$ cat src/rtl/shift_serializer_if.sv
// Word-load handshake and serial output bundle for shift_serializer.
interface shift_serializer_if #(
    parameter int unsigned WIDTH = 4
);
    logic             load_valid;
    logic [WIDTH-1:0] data;
    logic             load_ready;
    logic             dout;
    logic             dout_valid;
    logic             first;
    logic             last;

    // Producer of words / consumer of the serial stream.
    modport master (
        output load_valid,
        output data,
        input  load_ready,
        input  dout,
        input  dout_valid,
        input  first,
        input  last
    );

    // The serializer itself.
    modport slave (
        input  load_valid,
        input  data,
        output load_ready,
        output dout,
        output dout_valid,
        output first,
        output last
    );
endinterface

$ cat src/rtl/shift_serializer.sv
// Parallel-in, serial-out transmitter: WIDTH-bit words go out MSB-first,
// one bit per clock, with first/last framing strobes. A one-entry holding
// buffer allows the next word to be accepted mid-stream so consecutive
// words are emitted without an idle cycle.
module shift_serializer #(
    parameter int unsigned WIDTH = 4
) (
    input  logic               clk,
    input  logic               rst,
    shift_serializer_if.slave  bus
);
    localparam int unsigned     CNT_W    = (WIDTH > 1) ? $clog2(WIDTH) : 1;
    localparam logic [CNT_W-1:0] CNT_LAST = CNT_W'(WIDTH - 1);

    typedef enum logic {
        IDLE  = 1'b0,
        SHIFT = 1'b1
    } state_t;

    state_t             state_q, state_d;
    logic [WIDTH-1:0]   sreg_q,  sreg_d;
    logic [CNT_W-1:0]   cnt_q,   cnt_d;
    logic [WIDTH-1:0]   hbuf_q,  hbuf_d;
    logic               hvalid_q, hvalid_d;
    logic               accept;
    logic               at_last;

    // All outputs decode registered state only; data never reaches them combinationally.
    assign bus.load_ready = !hvalid_q;
    assign bus.dout_valid = (state_q == SHIFT);
    assign bus.dout       = sreg_q[WIDTH-1];
    assign bus.first      = (state_q == SHIFT) && (cnt_q == '0);
    assign bus.last       = (state_q == SHIFT) && (cnt_q == CNT_LAST);

    assign accept  = bus.load_valid && !hvalid_q;
    assign at_last = (cnt_q == CNT_LAST);

    // State register with asynchronous clear that discards partial and held words.
    always_ff @(posedge clk or posedge rst) begin
        if (rst) begin
            state_q  <= IDLE;
            sreg_q   <= '0;
            cnt_q    <= '0;
            hbuf_q   <= '0;
            hvalid_q <= 1'b0;
        end else begin
            state_q  <= state_d;
            sreg_q   <= sreg_d;
            cnt_q    <= cnt_d;
            hbuf_q   <= hbuf_d;
            hvalid_q <= hvalid_d;
        end
    end

    // Next-state logic: load, shift, refill from buffer or bypass on the last bit.
    always_comb begin
        state_d  = state_q;
        sreg_d   = sreg_q;
        cnt_d    = cnt_q;
        hbuf_d   = hbuf_q;
        hvalid_d = hvalid_q;

        unique case (state_q)
            IDLE: begin
                if (accept) begin
                    sreg_d  = bus.data;
                    cnt_d   = '0;
                    state_d = SHIFT;
                end
            end

            SHIFT: begin
                if (!at_last) begin
                    sreg_d = {sreg_q[WIDTH-2:0], 1'b0};
                    cnt_d  = cnt_q + 1'b1;
                    if (accept) begin
                        hbuf_d   = bus.data;
                        hvalid_d = 1'b1;
                    end
                end else if (hvalid_q) begin
                    // load_ready is low here, so no accept can collide with the drain.
                    sreg_d   = hbuf_q;
                    hvalid_d = 1'b0;
                    cnt_d    = '0;
                end else if (accept) begin
                    // Word offered during the last bit skips the buffer entirely.
                    sreg_d = bus.data;
                    cnt_d  = '0;
                end else begin
                    state_d = IDLE;
                    sreg_d  = '0;
                    cnt_d   = '0;
                end
            end

            default: begin
                state_d = IDLE;
            end
        endcase
    end
endmodule
$ cat src/flat_wrapper.sv
// flat-port wrapper written by rule: the top's interface ports become plain ports
module shift_serializer_flat 
#(
    parameter int unsigned WIDTH = 4
)
  (clk, rst, bus_load_valid, bus_data, bus_load_ready, bus_dout, bus_dout_valid, bus_first, bus_last);
  shift_serializer_if #(.WIDTH(WIDTH)) bus_i ();
  input  logic clk;
  input  logic rst;
  input wire logic [$bits(bus_i.load_valid)-1:0] bus_load_valid;
  input wire logic [$bits(bus_i.data)-1:0] bus_data;
  output wire logic [$bits(bus_i.load_ready)-1:0] bus_load_ready;
  output wire logic [$bits(bus_i.dout)-1:0] bus_dout;
  output wire logic [$bits(bus_i.dout_valid)-1:0] bus_dout_valid;
  output wire logic [$bits(bus_i.first)-1:0] bus_first;
  output wire logic [$bits(bus_i.last)-1:0] bus_last;
  assign bus_i.load_valid = bus_load_valid;
  assign bus_i.data = bus_data;
  assign bus_load_ready = bus_i.load_ready;
  assign bus_dout = bus_i.dout;
  assign bus_dout_valid = bus_i.dout_valid;
  assign bus_first = bus_i.first;
  assign bus_last = bus_i.last;
  shift_serializer #(.WIDTH(WIDTH)) u_core (.clk(clk), .rst(rst), .bus(bus_i));
endmodule
$ cat config.mk
export PLATFORM = asap7
export DESIGN_NAME = shift_serializer_flat
export DESIGN_NICKNAME = d
export VERILOG_FILES = /design/src/rtl/shift_serializer_if.sv /design/src/rtl/shift_serializer.sv /design/src/flat_wrapper.sv
export SDC_FILE = /design/constraint.sdc
export NUM_CORES = 1
export LEC_CHECK = 0
export ABC_AREA = 1
export BUFFER_PORTS_ARGS = -buffer_cell BUFx2_ASAP7_75t_R
export CELL_PAD_IN_SITES_DETAIL_PLACEMENT = 1
export CELL_PAD_IN_SITES_GLOBAL_PLACEMENT = 1
export CORE_UTILIZATION = 35
export CORNER = TC
export CTS_BUF_LIST = BUFx8_ASAP7_75t_R
export DETAILED_ROUTE_END_ITERATION = 10
export PLACE_DENSITY_LB_ADDON = 0.08
export SKIP_CTS_REPAIR_TIMING = 1
export SLEW_MARGIN = 10
export SYNTH_ARGS = -nofsm -noshare
export SYNTH_HDL_FRONTEND = slang
export SYNTH_SLANG_ARGS = --single-unit
export TNS_END_PERCENT = 100
$ cat constraint.sdc
# times in ps, capacitances in fF
create_clock -name clk -period 250 [get_ports clk]
set_clock_uncertainty 15 [all_clocks]
set_input_delay 12.5 -clock clk [delete_from_list [all_inputs] [get_ports clk]]
set_output_delay 12.5 -clock clk [all_outputs]
set_load 0.5 [all_outputs]
==> out/results.ini, run 1 <==
[outcome]
outcome = finished, final reports clean

[critical_path]
reg2reg_slack_ps = 33
worst-path-max-fanout = 6
arrival_ps = 214
cp_data_required_time_ps = 223
cp-end-kind = output pin
start_kind = flip-flop
reg2reg_depth = 6
crit_path_start = u_core.cnt_q[0]$_DFFE_PP0P_
r2r-start = u_core.bus.dout_valid$_DFF_PP0_
setup.worst_path.class = flip-flop to output pin
timing.rr.end = u_core.hbuf_q[1]$_DFFE_PP0P_

[synthesis]
ys_seq_area_share_pct = 40.21
synth_cell_types = 20
syn_area_um2 = 11.31
ys_ff_latch = 12
postSynthCellCount = 82
synth_warnings = 1
avgSynthCellArea_um2 = 0.1380

[cts]
cts_tree = built
h-tree-depth = 1
cts_buffer_depth = 2
cts_sinks = 12
ctsRootBufferMaster = BUFx8
numCtsBuffers = 3
worstSkewPairLatency_ps = 43
clk_pin_slew_ps = 12

[routing]
wl_m2_um = 83
dr_wl_m4_um = 13
routed_via_density = 4.886
route.m3.wl_um = 108
wl_um = 213
dr.first_iter.drc_count = 14
avgRoutedWirePerCell_um = 1.348
ant_nets = 0
drc = 0
first_pass_iters = 2
vias = 772

[die]
ioPinCount = 12
core-area_um2 = 30.33
die_area_um2 = 59.06
rows = 20
dieHeight_um = 7.685
start_util_pct = 37.31
fp.dieW_um = 7.685

[grt]
grt_pass1_vias = 784
grt_pass1_wl_um = 356
grt.overflow.total = 0
grtUsageTotal_pct = 4.971
grt_max_degree = 13

[sta]
report.final.slew_viol_count = 0
hold_violations = 0
setup_tns_ps = 0
min_period_over_period_pct = 96.52
slew_headroom_pct = 66.85
rsz0062_at_grt = no
worst_slew_pin_slew_ps = 106.1
period_minus_slack_ps = 241.3
setup_viol = 0
max_freq_ghz = 4.144

[power]
powerDensity_nw_per_um2 = 8053
ir_drop_v = 0.003639
cellLeakagePower_nw = 13.05

[placement]
port_buffers = 11
hpwl_um = 168.4
gp_congestion = 0.4687

[worst_hold_path]
whs_endpoint = u_core.hbuf_q[2]$_DFFE_PP0P_
worstHoldStart = bus_data[2]
holdPathStages = 4
hold_class = input port to flip-flop

[final_layout]
post-route-util_pct = 49.52
drive_gt1_share_pct = 27.97
insertedDiodeCount = 0
num-nets-final = 126
area_delta_synth_final_pct = 32.73

[flow_run]
max_cap_viol_count = 0

metal layers:
layer	vias to the layer above	global-route usage (%)	share of wire, %
M7	-	0	0
M6	0	0	0
M5	0	2.381	3.3
M4	9	2.120	6.1
M3	23	9.753	51
M2	422	10.15	39
M1	318	-	-
final cells by class:
cell class / count / area (µm²)
flip-flops and latches: 12 / 4.549
clock buffers: 4 / 0.6998
inverters: 12 / 0.7144
fillers: 218 / 15.31
tie cells: 12 / 0.5249
multi-input cells: 53 / 5.395
repair buffers: 25 / 1.968
well taps: 40 / 1.166
kinds of logic after synthesis:
group                  count (synthesis)  share of synthesized area (%)
AND/OR/NAND/NOR                       30                          24.48
AO/OA/AOI/OAI                         23                          23.20
buffers and inverters                 16                          11.73
flip-flops                            12                          40.21
other                                  1                         0.3866
where the power goes:
part | internal (mW) | switching, mW | leakage, nW
sequential | 0.0382 | 0 | 2.02
combinational | 0.00302 | 0.00486 | 10.1
clock | 0.0539 | 0.0209 | 0.955
synth_stat cells (all sizes together):
cell type,n,area (µm²)
DFFASRHQN,12,4.549
AND2,1,0.08748
AO21,2,0.1750
BUF,4,0.6124
NOR3,1,0.1604
OAI21,15,1.750
AOI21,6,0.6998
OR3,1,0.08748
INV,12,0.7144
AND4,1,0.1021
NOR2,19,1.662
AND3,3,0.2624
NAND2,4,0.4082
TIEHI,1,0.04374
how the worst max path moves through the flow:
stage               cells past startpoint                      endpoint
finish                                  3                      bus_last
global route                            3                      bus_last
CTS                                     3                      bus_last
detailed placement                      6  u_core.hbuf_q[1]$_DFFE_PP0P_
global placement                        6  u_core.hbuf_q[1]$_DFFE_PP0P_
floorplan                               6  u_core.hbuf_q[1]$_DFFE_PP0P_
stage by stage:
step	cell area [µm²]	cells	power [mW]	worst slack (ps)	hold WS, ps
floorplan	11.80	93	0.04250	26.33	1.102
global placement	13.73	146	0.04488	33.10	26.07
detailed placement	13.73	146	0.04487	30.33	26.29
CTS	14.43	150	0.1203	7.214	-20.52
global route	15.02	158	0.1243	1.516	2.633
finish	15.02	158	0.1209	8.693	0.8096
critical path: stages (launching register included):
cell and delay [ps]:
DFFASRHQNx1 64, BUFx3 30, NOR3x1 43, BUFx2 33
layout by cell type, fill, tap and decap left out, drive strengths merged:
master | Yosys | routed
AND4 | 1 | 1
AND2 | 1 | 1
TIEHI | 1 | 12
NOR3 | 1 | 1
AO21 | 2 | 2
BUF | 4 | 29
OR3 | 1 | 1
NAND2 | 4 | 4
NOR2 | 19 | 19
AND3 | 3 | 3
OAI21 | 15 | 15
INV | 12 | 12
DFFASRHQN | 12 | 12
AOI21 | 6 | 6
sequential cells by signal, summed over array words and instances, names as in the netlist:
register	count
u_core.bus.dout_valid	1
u_core.cnt_q	2
u_core.hvalid_q	1
u_core.hbuf_q	4
u_core.sreg_q	4
(Power assumes the default switching activity.)
==> run 2: changes to the inputs <==
CELL_PAD_IN_SITES_DETAIL_PLACEMENT = not set   (was 1)
CELL_PAD_IN_SITES_GLOBAL_PLACEMENT = not set   (was 1)
==> out/results.ini, run 2 (synthesis results as in run 1) <==
[die]
ioPinCount = 12  ; unchanged
start_util_pct = 37.31  ; unchanged
core-area_um2 = 30.33  ; unchanged
rows = 20  ; unchanged
dieHeight_um = 7.685  ; unchanged
die_area_um2 = 59.06  ; unchanged
fp.dieW_um = 7.685  ; unchanged

[routing]
wl_um = 206  ; -3.3%
top_layer = M5
dr.first_iter.drc_count = 6  ; -8
avgRoutedWirePerCell_um = 1.248  ; -7.4%
drc = 0  ; unchanged
routed_via_density = 4.770  ; -2.4%
vias = 787  ; +1.9%
first_pass_iters = 2  ; unchanged
route.m3.wl_um = 102  ; -5.6%
dr_wl_m4_um = 8  ; -38%
wl_m2_um = 85  ; +2.4%
ant_nets = 0  ; unchanged

[placement]
post-place-ws_ps = 6.287  ; -24.04 ps
dp.cells = 146  ; unchanged
gp_congestion = 0.4640  ; -1.0%
hpwl_um = 152  ; -9.7%
port_buffers = 11  ; unchanged

[sta]
period_minus_slack_ps = 241.1  ; -0.1619 ps
rsz0062_at_grt = no
layout_setup_ws_ps = 8.855  ; +0.1619 ps
hold_violations = 3  ; +3
report.final.slew_viol_count = 0  ; unchanged
worst_slew_pin_slew_ps = 107.8  ; +1.694 ps
min_period_over_period_pct = 96.46  ; about the same
max_freq_ghz = 4.147  ; about the same
worst_hold_slack_ps = -0.8769  ; -1.686 ps
setup_viol = 0  ; unchanged
slew_headroom_pct = 66.32  ; -0.53 points

[critical_path]
setup.worst_path.class = flip-flop to output pin
reg2reg_depth = 4  ; -2
cp_data_required_time_ps = 223  ; about the same
worst-path-max-fanout = 5  ; -1
arrival_ps = 214  ; about the same
cp-end-kind = output pin
start_kind = flip-flop

[outcome]
violations = hold timing
outcome = complete, but fails checks

[flow_run]
max_cap_viol_count = 0  ; unchanged

[grt]
grt_pass1_vias = 739  ; -5.7%
grt_pass1_wl_um = 334  ; -6.2%
grtUsageTotal_pct = 4.493  ; -0.48 points
grt.overflow.total = 0  ; unchanged
grt_max_degree = 13  ; unchanged

[final_layout]
fillers = 177  ; -19%
insertedDiodeCount = 0  ; unchanged
largestRegisters = u_core.hbuf_q (4), u_core.sreg_q (4), u_core.cnt_q (2)
final_cell_mix = 19 x NOR2x1, 19 x BUFx2, 15 x OAI21x1
post-route-util_pct = 51.97  ; +2.5 points
final_cell_count_no_fill = 165  ; +4.4%
drive_gt1_share_pct = 32.80  ; +4.8 points
num-nets-final = 133  ; +5.6%
area_delta_synth_final_pct = 39.31

[power]
cellLeakagePower_nw = 14.53  ; +11%
ir_drop_v = 0.004152  ; +14%
powerDensity_nw_per_um2 = 7794  ; -3.2%

[cts]
worstSkewPairLatency_ps = 43  ; about the same
cts_sinks = 12  ; unchanged
clk_pin_slew_ps = 13  ; about the same
numCtsBuffers = 3  ; unchanged
ctsRootBufferMaster = BUFx8
cts_tree = built
h-tree-depth = 1  ; unchanged
cts_buffer_depth = 2  ; unchanged

[worst_hold_path]
holdPathStages = 4  ; unchanged
hold_class = input port to flip-flop

[run 2: cell types whose count changed in the layout (fill, tap and decap cells not counted), sizes merged]
cell and delta:
BUF +7
[run 2: worst max-delay path, stage by stage, from the launching register on]
cell and delay [ps]:
DFFASRHQNx1 90, BUFx6f 36, NOR3x2 18, BUFx2 25
[run 2: final timing paths]
kind | start | to | slack, ps
setup / recovery | u_core.bus.dout_valid$_DFF_PP0_ | bus_last | 9
max in group asynchronous | rst | u_core.bus.dout_valid$_DFF_PP0_ | 186
hold / removal | bus_data[1] | u_core.hbuf_q[1]$_DFFE_PP0P_ | -0.9
hold reg to reg | u_core.hbuf_q[1]$_DFFE_PP0P_ | u_core.hbuf_q[1]$_DFFE_PP0P_ | 54
min in group asynchronous | rst | u_core.cnt_q[1]$_DFFE_PP0P_ | 11
setup reg to reg | u_core.cnt_q[1]$_DFFE_PP0P_ | u_core.hbuf_q[3]$_DFFE_PP0P_ | 10
[run 2: layout make-up]
cell class / count / area, µm² / area share (%)
Tap cell: 40 / 1.166 / 7.401
Tie cell: 12 / 0.5249 / 3.330
Inverter: 12 / 0.7144 / 4.533
Timing Repair Buffer: 32 / 2.581 / 16.37
Multi-Input combinational cell: 53 / 5.526 / 35.06
Clock buffer: 4 / 0.6998 / 4.440
Sequential cell: 12 / 4.549 / 28.86
[run 2: power breakdown]
group	leakage (nW)	internal, mW	switching, mW
Combinational	11.6	0.00302	0.00485
Sequential	2.02	0.0382	0
Clock	0.955	0.0540	0.0228
Total	14.5	0.0951	0.0277
[run 2: through the flow]
stage	TNS (ps)	cell area [µm²]	power (mW)
after floorplan	0	11.80	0.04250
after global placement	0	13.73	0.04482
after detailed placement	0	13.73	0.04482
after CTS	-22.74	14.43	0.1207
after global routing	0	15.76	0.1271
final	0	15.76	0.1228
[run 2: layer usage]
metal	vias to the layer above	global-route usage, %
M1	331	-
M2	427	9.349
M3	19	9.110
M4	10	1.272
M5	0	2.237
M6	0	0
M7	-	0
==> run 3: changes to the inputs <==
CORE_UTILIZATION = 58   (was 35)
PLACE_DENSITY = 0.82   (was not set)
PLACE_DENSITY_LB_ADDON = not set   (was 0.08)
==> out/results.ini, run 3 (synthesis results as in run 1) <==
[outcome]
outcome = finished, final reports clean

[routing]
avgRoutedWirePerCell_um = 1.333  ; +6.8%
drc = 0  ; unchanged
ant_nets = 0  ; unchanged
dr.first_iter.drc_count = 12  ; +6
routed_via_density = 5.467  ; +15%
first_pass_iters = 2  ; unchanged
wl_um = 200  ; -2.9%
vias = 820  ; +4.2%

[final_layout]
num-nets-final = 126  ; -5.3%
drive_gt1_share_pct = 28.81  ; -4.0 points
insertedDiodeCount = 0  ; unchanged
fin_area_um2 = 14.92  ; -5.4%
post-route-util_pct = 78.94  ; +27 points
area_delta_synth_final_pct = 31.83
final_cell_mix = 19 x NOR2x1, 19 x BUFx2, 15 x OAI21x1
largestRegisters = u_core.hbuf_q (4), u_core.sreg_q (4), u_core.cnt_q (2)

[die]
fp.dieW_um = 6.416  ; -17%
core-area_um2 = 18.90  ; -38%
die_area_um2 = 41.17  ; -30%
ioPinCount = 12  ; unchanged
dieHeight_um = 6.416  ; -17%
rows = 16  ; -20%
start_util_pct = 59.88  ; +23 points

[cts]
cts_tree = built
numCtsBuffers = 3  ; unchanged
worstSkewPairLatency_ps = 43  ; about the same
cts_sinks = 12  ; unchanged
ctsRootBufferMaster = BUFx8
clk_pin_slew_ps = 12  ; about the same
cts_buffer_depth = 2  ; unchanged
h-tree-depth = 1  ; unchanged

[sta]
rsz0062_at_grt = no
slew_headroom_pct = 64.94  ; -1.4 points
worst_slew_pin_slew_ps = 112.2  ; +4.423 ps
worst_hold_slack_ps = 0.2675  ; +1.144 ps
max_freq_ghz = 4.182  ; +0.84%
setup_viol = 0  ; unchanged
layout_setup_ws_ps = 10.87  ; +2.020 ps
report.final.slew_viol_count = 0  ; unchanged
period_minus_slack_ps = 239.1  ; -2.020 ps
min_period_over_period_pct = 95.65  ; -0.81 points
hold_violations = 0  ; -3

[critical_path]
crit_slowest_cell = DFFASRHQNx1
arrival_ps = 212  ; -2 ps
critPathTopFamily = buffers and inverters
start_kind = flip-flop
worst-path-max-fanout = 6  ; +1
cp_data_required_time_ps = 223  ; about the same
setup.worst_path.class = flip-flop to output pin
cpPeakStageDelay_ps = 59  ; -31 ps
cp_num_buf_inv = 3  ; +1
crit_chain = BUFx6f, BUFx3, NOR3x2, BUFx2
cp-end-kind = output pin

[power]
p_sw_uw = 26.10  ; -5.7%
p_clk_share_pct = 62.0  ; -0.5 points
pwr-share-seq_pct = 31.5  ; +0.4 points
cellLeakagePower_nw = 13.10  ; -9.8%
power_uw = 121.2  ; -1.3%
pwr-share-comb_pct = 6.5  ; about the same
powerDensity_nw_per_um2 = 8128  ; +4.3%
switching_share_pct = 21.53  ; -1.0 points
p_int_uw = 95.11  ; about the same
ir_drop_v = 0.002850  ; -31%

[placement]
post-place-ws_ps = 3.952  ; -2.335 ps
gp_congestion = 0.4752  ; +2.4%
port_buffers = 11  ; unchanged
hpwl_um = 140.2  ; -7.8%
placed_cell_area_um2 = 13.36  ; -2.8%

[grt]
grt_pass1_vias = 753  ; +1.9%
grtUsageTotal_pct = 6.256  ; +1.8 points
grt_pass1_wl_um = 327  ; -2.1%
grt.overflow.total = 0  ; unchanged
grt_max_degree = 13  ; unchanged

[worst_hold_path]
hold_class = input port to flip-flop

[flow_run]
max_cap_viol_count = 0  ; unchanged

-- run 3: power by group through the flow --
stage / Combinational [mW] / Sequential [mW] / Clock, mW
6_report: 0.00793 / 0.0382 / 0.0751
5_1_grt: 0.00833 / 0.0382 / 0.0772
4_1_cts: 0.00575 / 0.0382 / 0.0751
3_5_place_dp: 0.00571 / 0.0390 / 0
3_3_place_gp: 0.00571 / 0.0390 / 0
2_1_floorplan: 0.00353 / 0.0390 / 0
-- run 3: worst paths after layout --
path	start	endpoint	slack, ps	cells past startpoint
worst max-delay path	u_core.bus.dout_valid$_DFF_PP0_	bus_last	11	4
worst max register to register	u_core.bus.dout_valid$_DFF_PP0_	u_core.hbuf_q[1]$_DFFE_PP0P_	23	6
min in group asynchronous	rst	u_core.hbuf_q[1]$_DFFE_PP0P_	11	4
max in group asynchronous	rst	u_core.sreg_q[2]$_DFFE_PP0P_	188	4
worst min-delay path	bus_data[1]	u_core.hbuf_q[1]$_DFFE_PP0P_	0.3	4
worst min register to register	u_core.hbuf_q[2]$_DFFE_PP0P_	u_core.hbuf_q[2]$_DFFE_PP0P_	54	3
-- run 3: layout make-up --
cell class	instances	area [µm²]
clock buffer	4	0.6998
fill	105	3.980
inverter	12	0.7144
multi-input combinational	53	5.526
sequential	12	4.549
tap	32	0.9331
tie	12	0.5249
timing repair buffer	25	1.968
-- run 3: worst min-delay path: cells and delay by family --
kind                   cells  cell delay [ps]
AOI/OAI and AO/OA          1               11
buffers and inverters      3               47
-- run 3: per-stage QoR --
| stage | std cells | TNS [ps] |
|---|---|---|
| detailed placement | 137 | 0 |
| global placement | 137 | 0 |
| finish | 150 | 0 |
| CTS | 141 | -26.03 |
| global route | 150 | 0 |
| floorplan | 93 | 0 |
-- run 3: metal layers --
metal | global-route usage [%] | up-vias | part of all wire (%) | wire [µm]
M1 | - | 317 | - | -
M5 | 2.899 | 0 | 4.5 | 9
M3 | 12.35 | 43 | 52 | 104
M2 | 13.90 | 446 | 35 | 70
M6 | 0 | 0 | 0 | 0
M7 | 0 | - | 0 | 0
M4 | 1.515 | 14 | 8.0 | 16
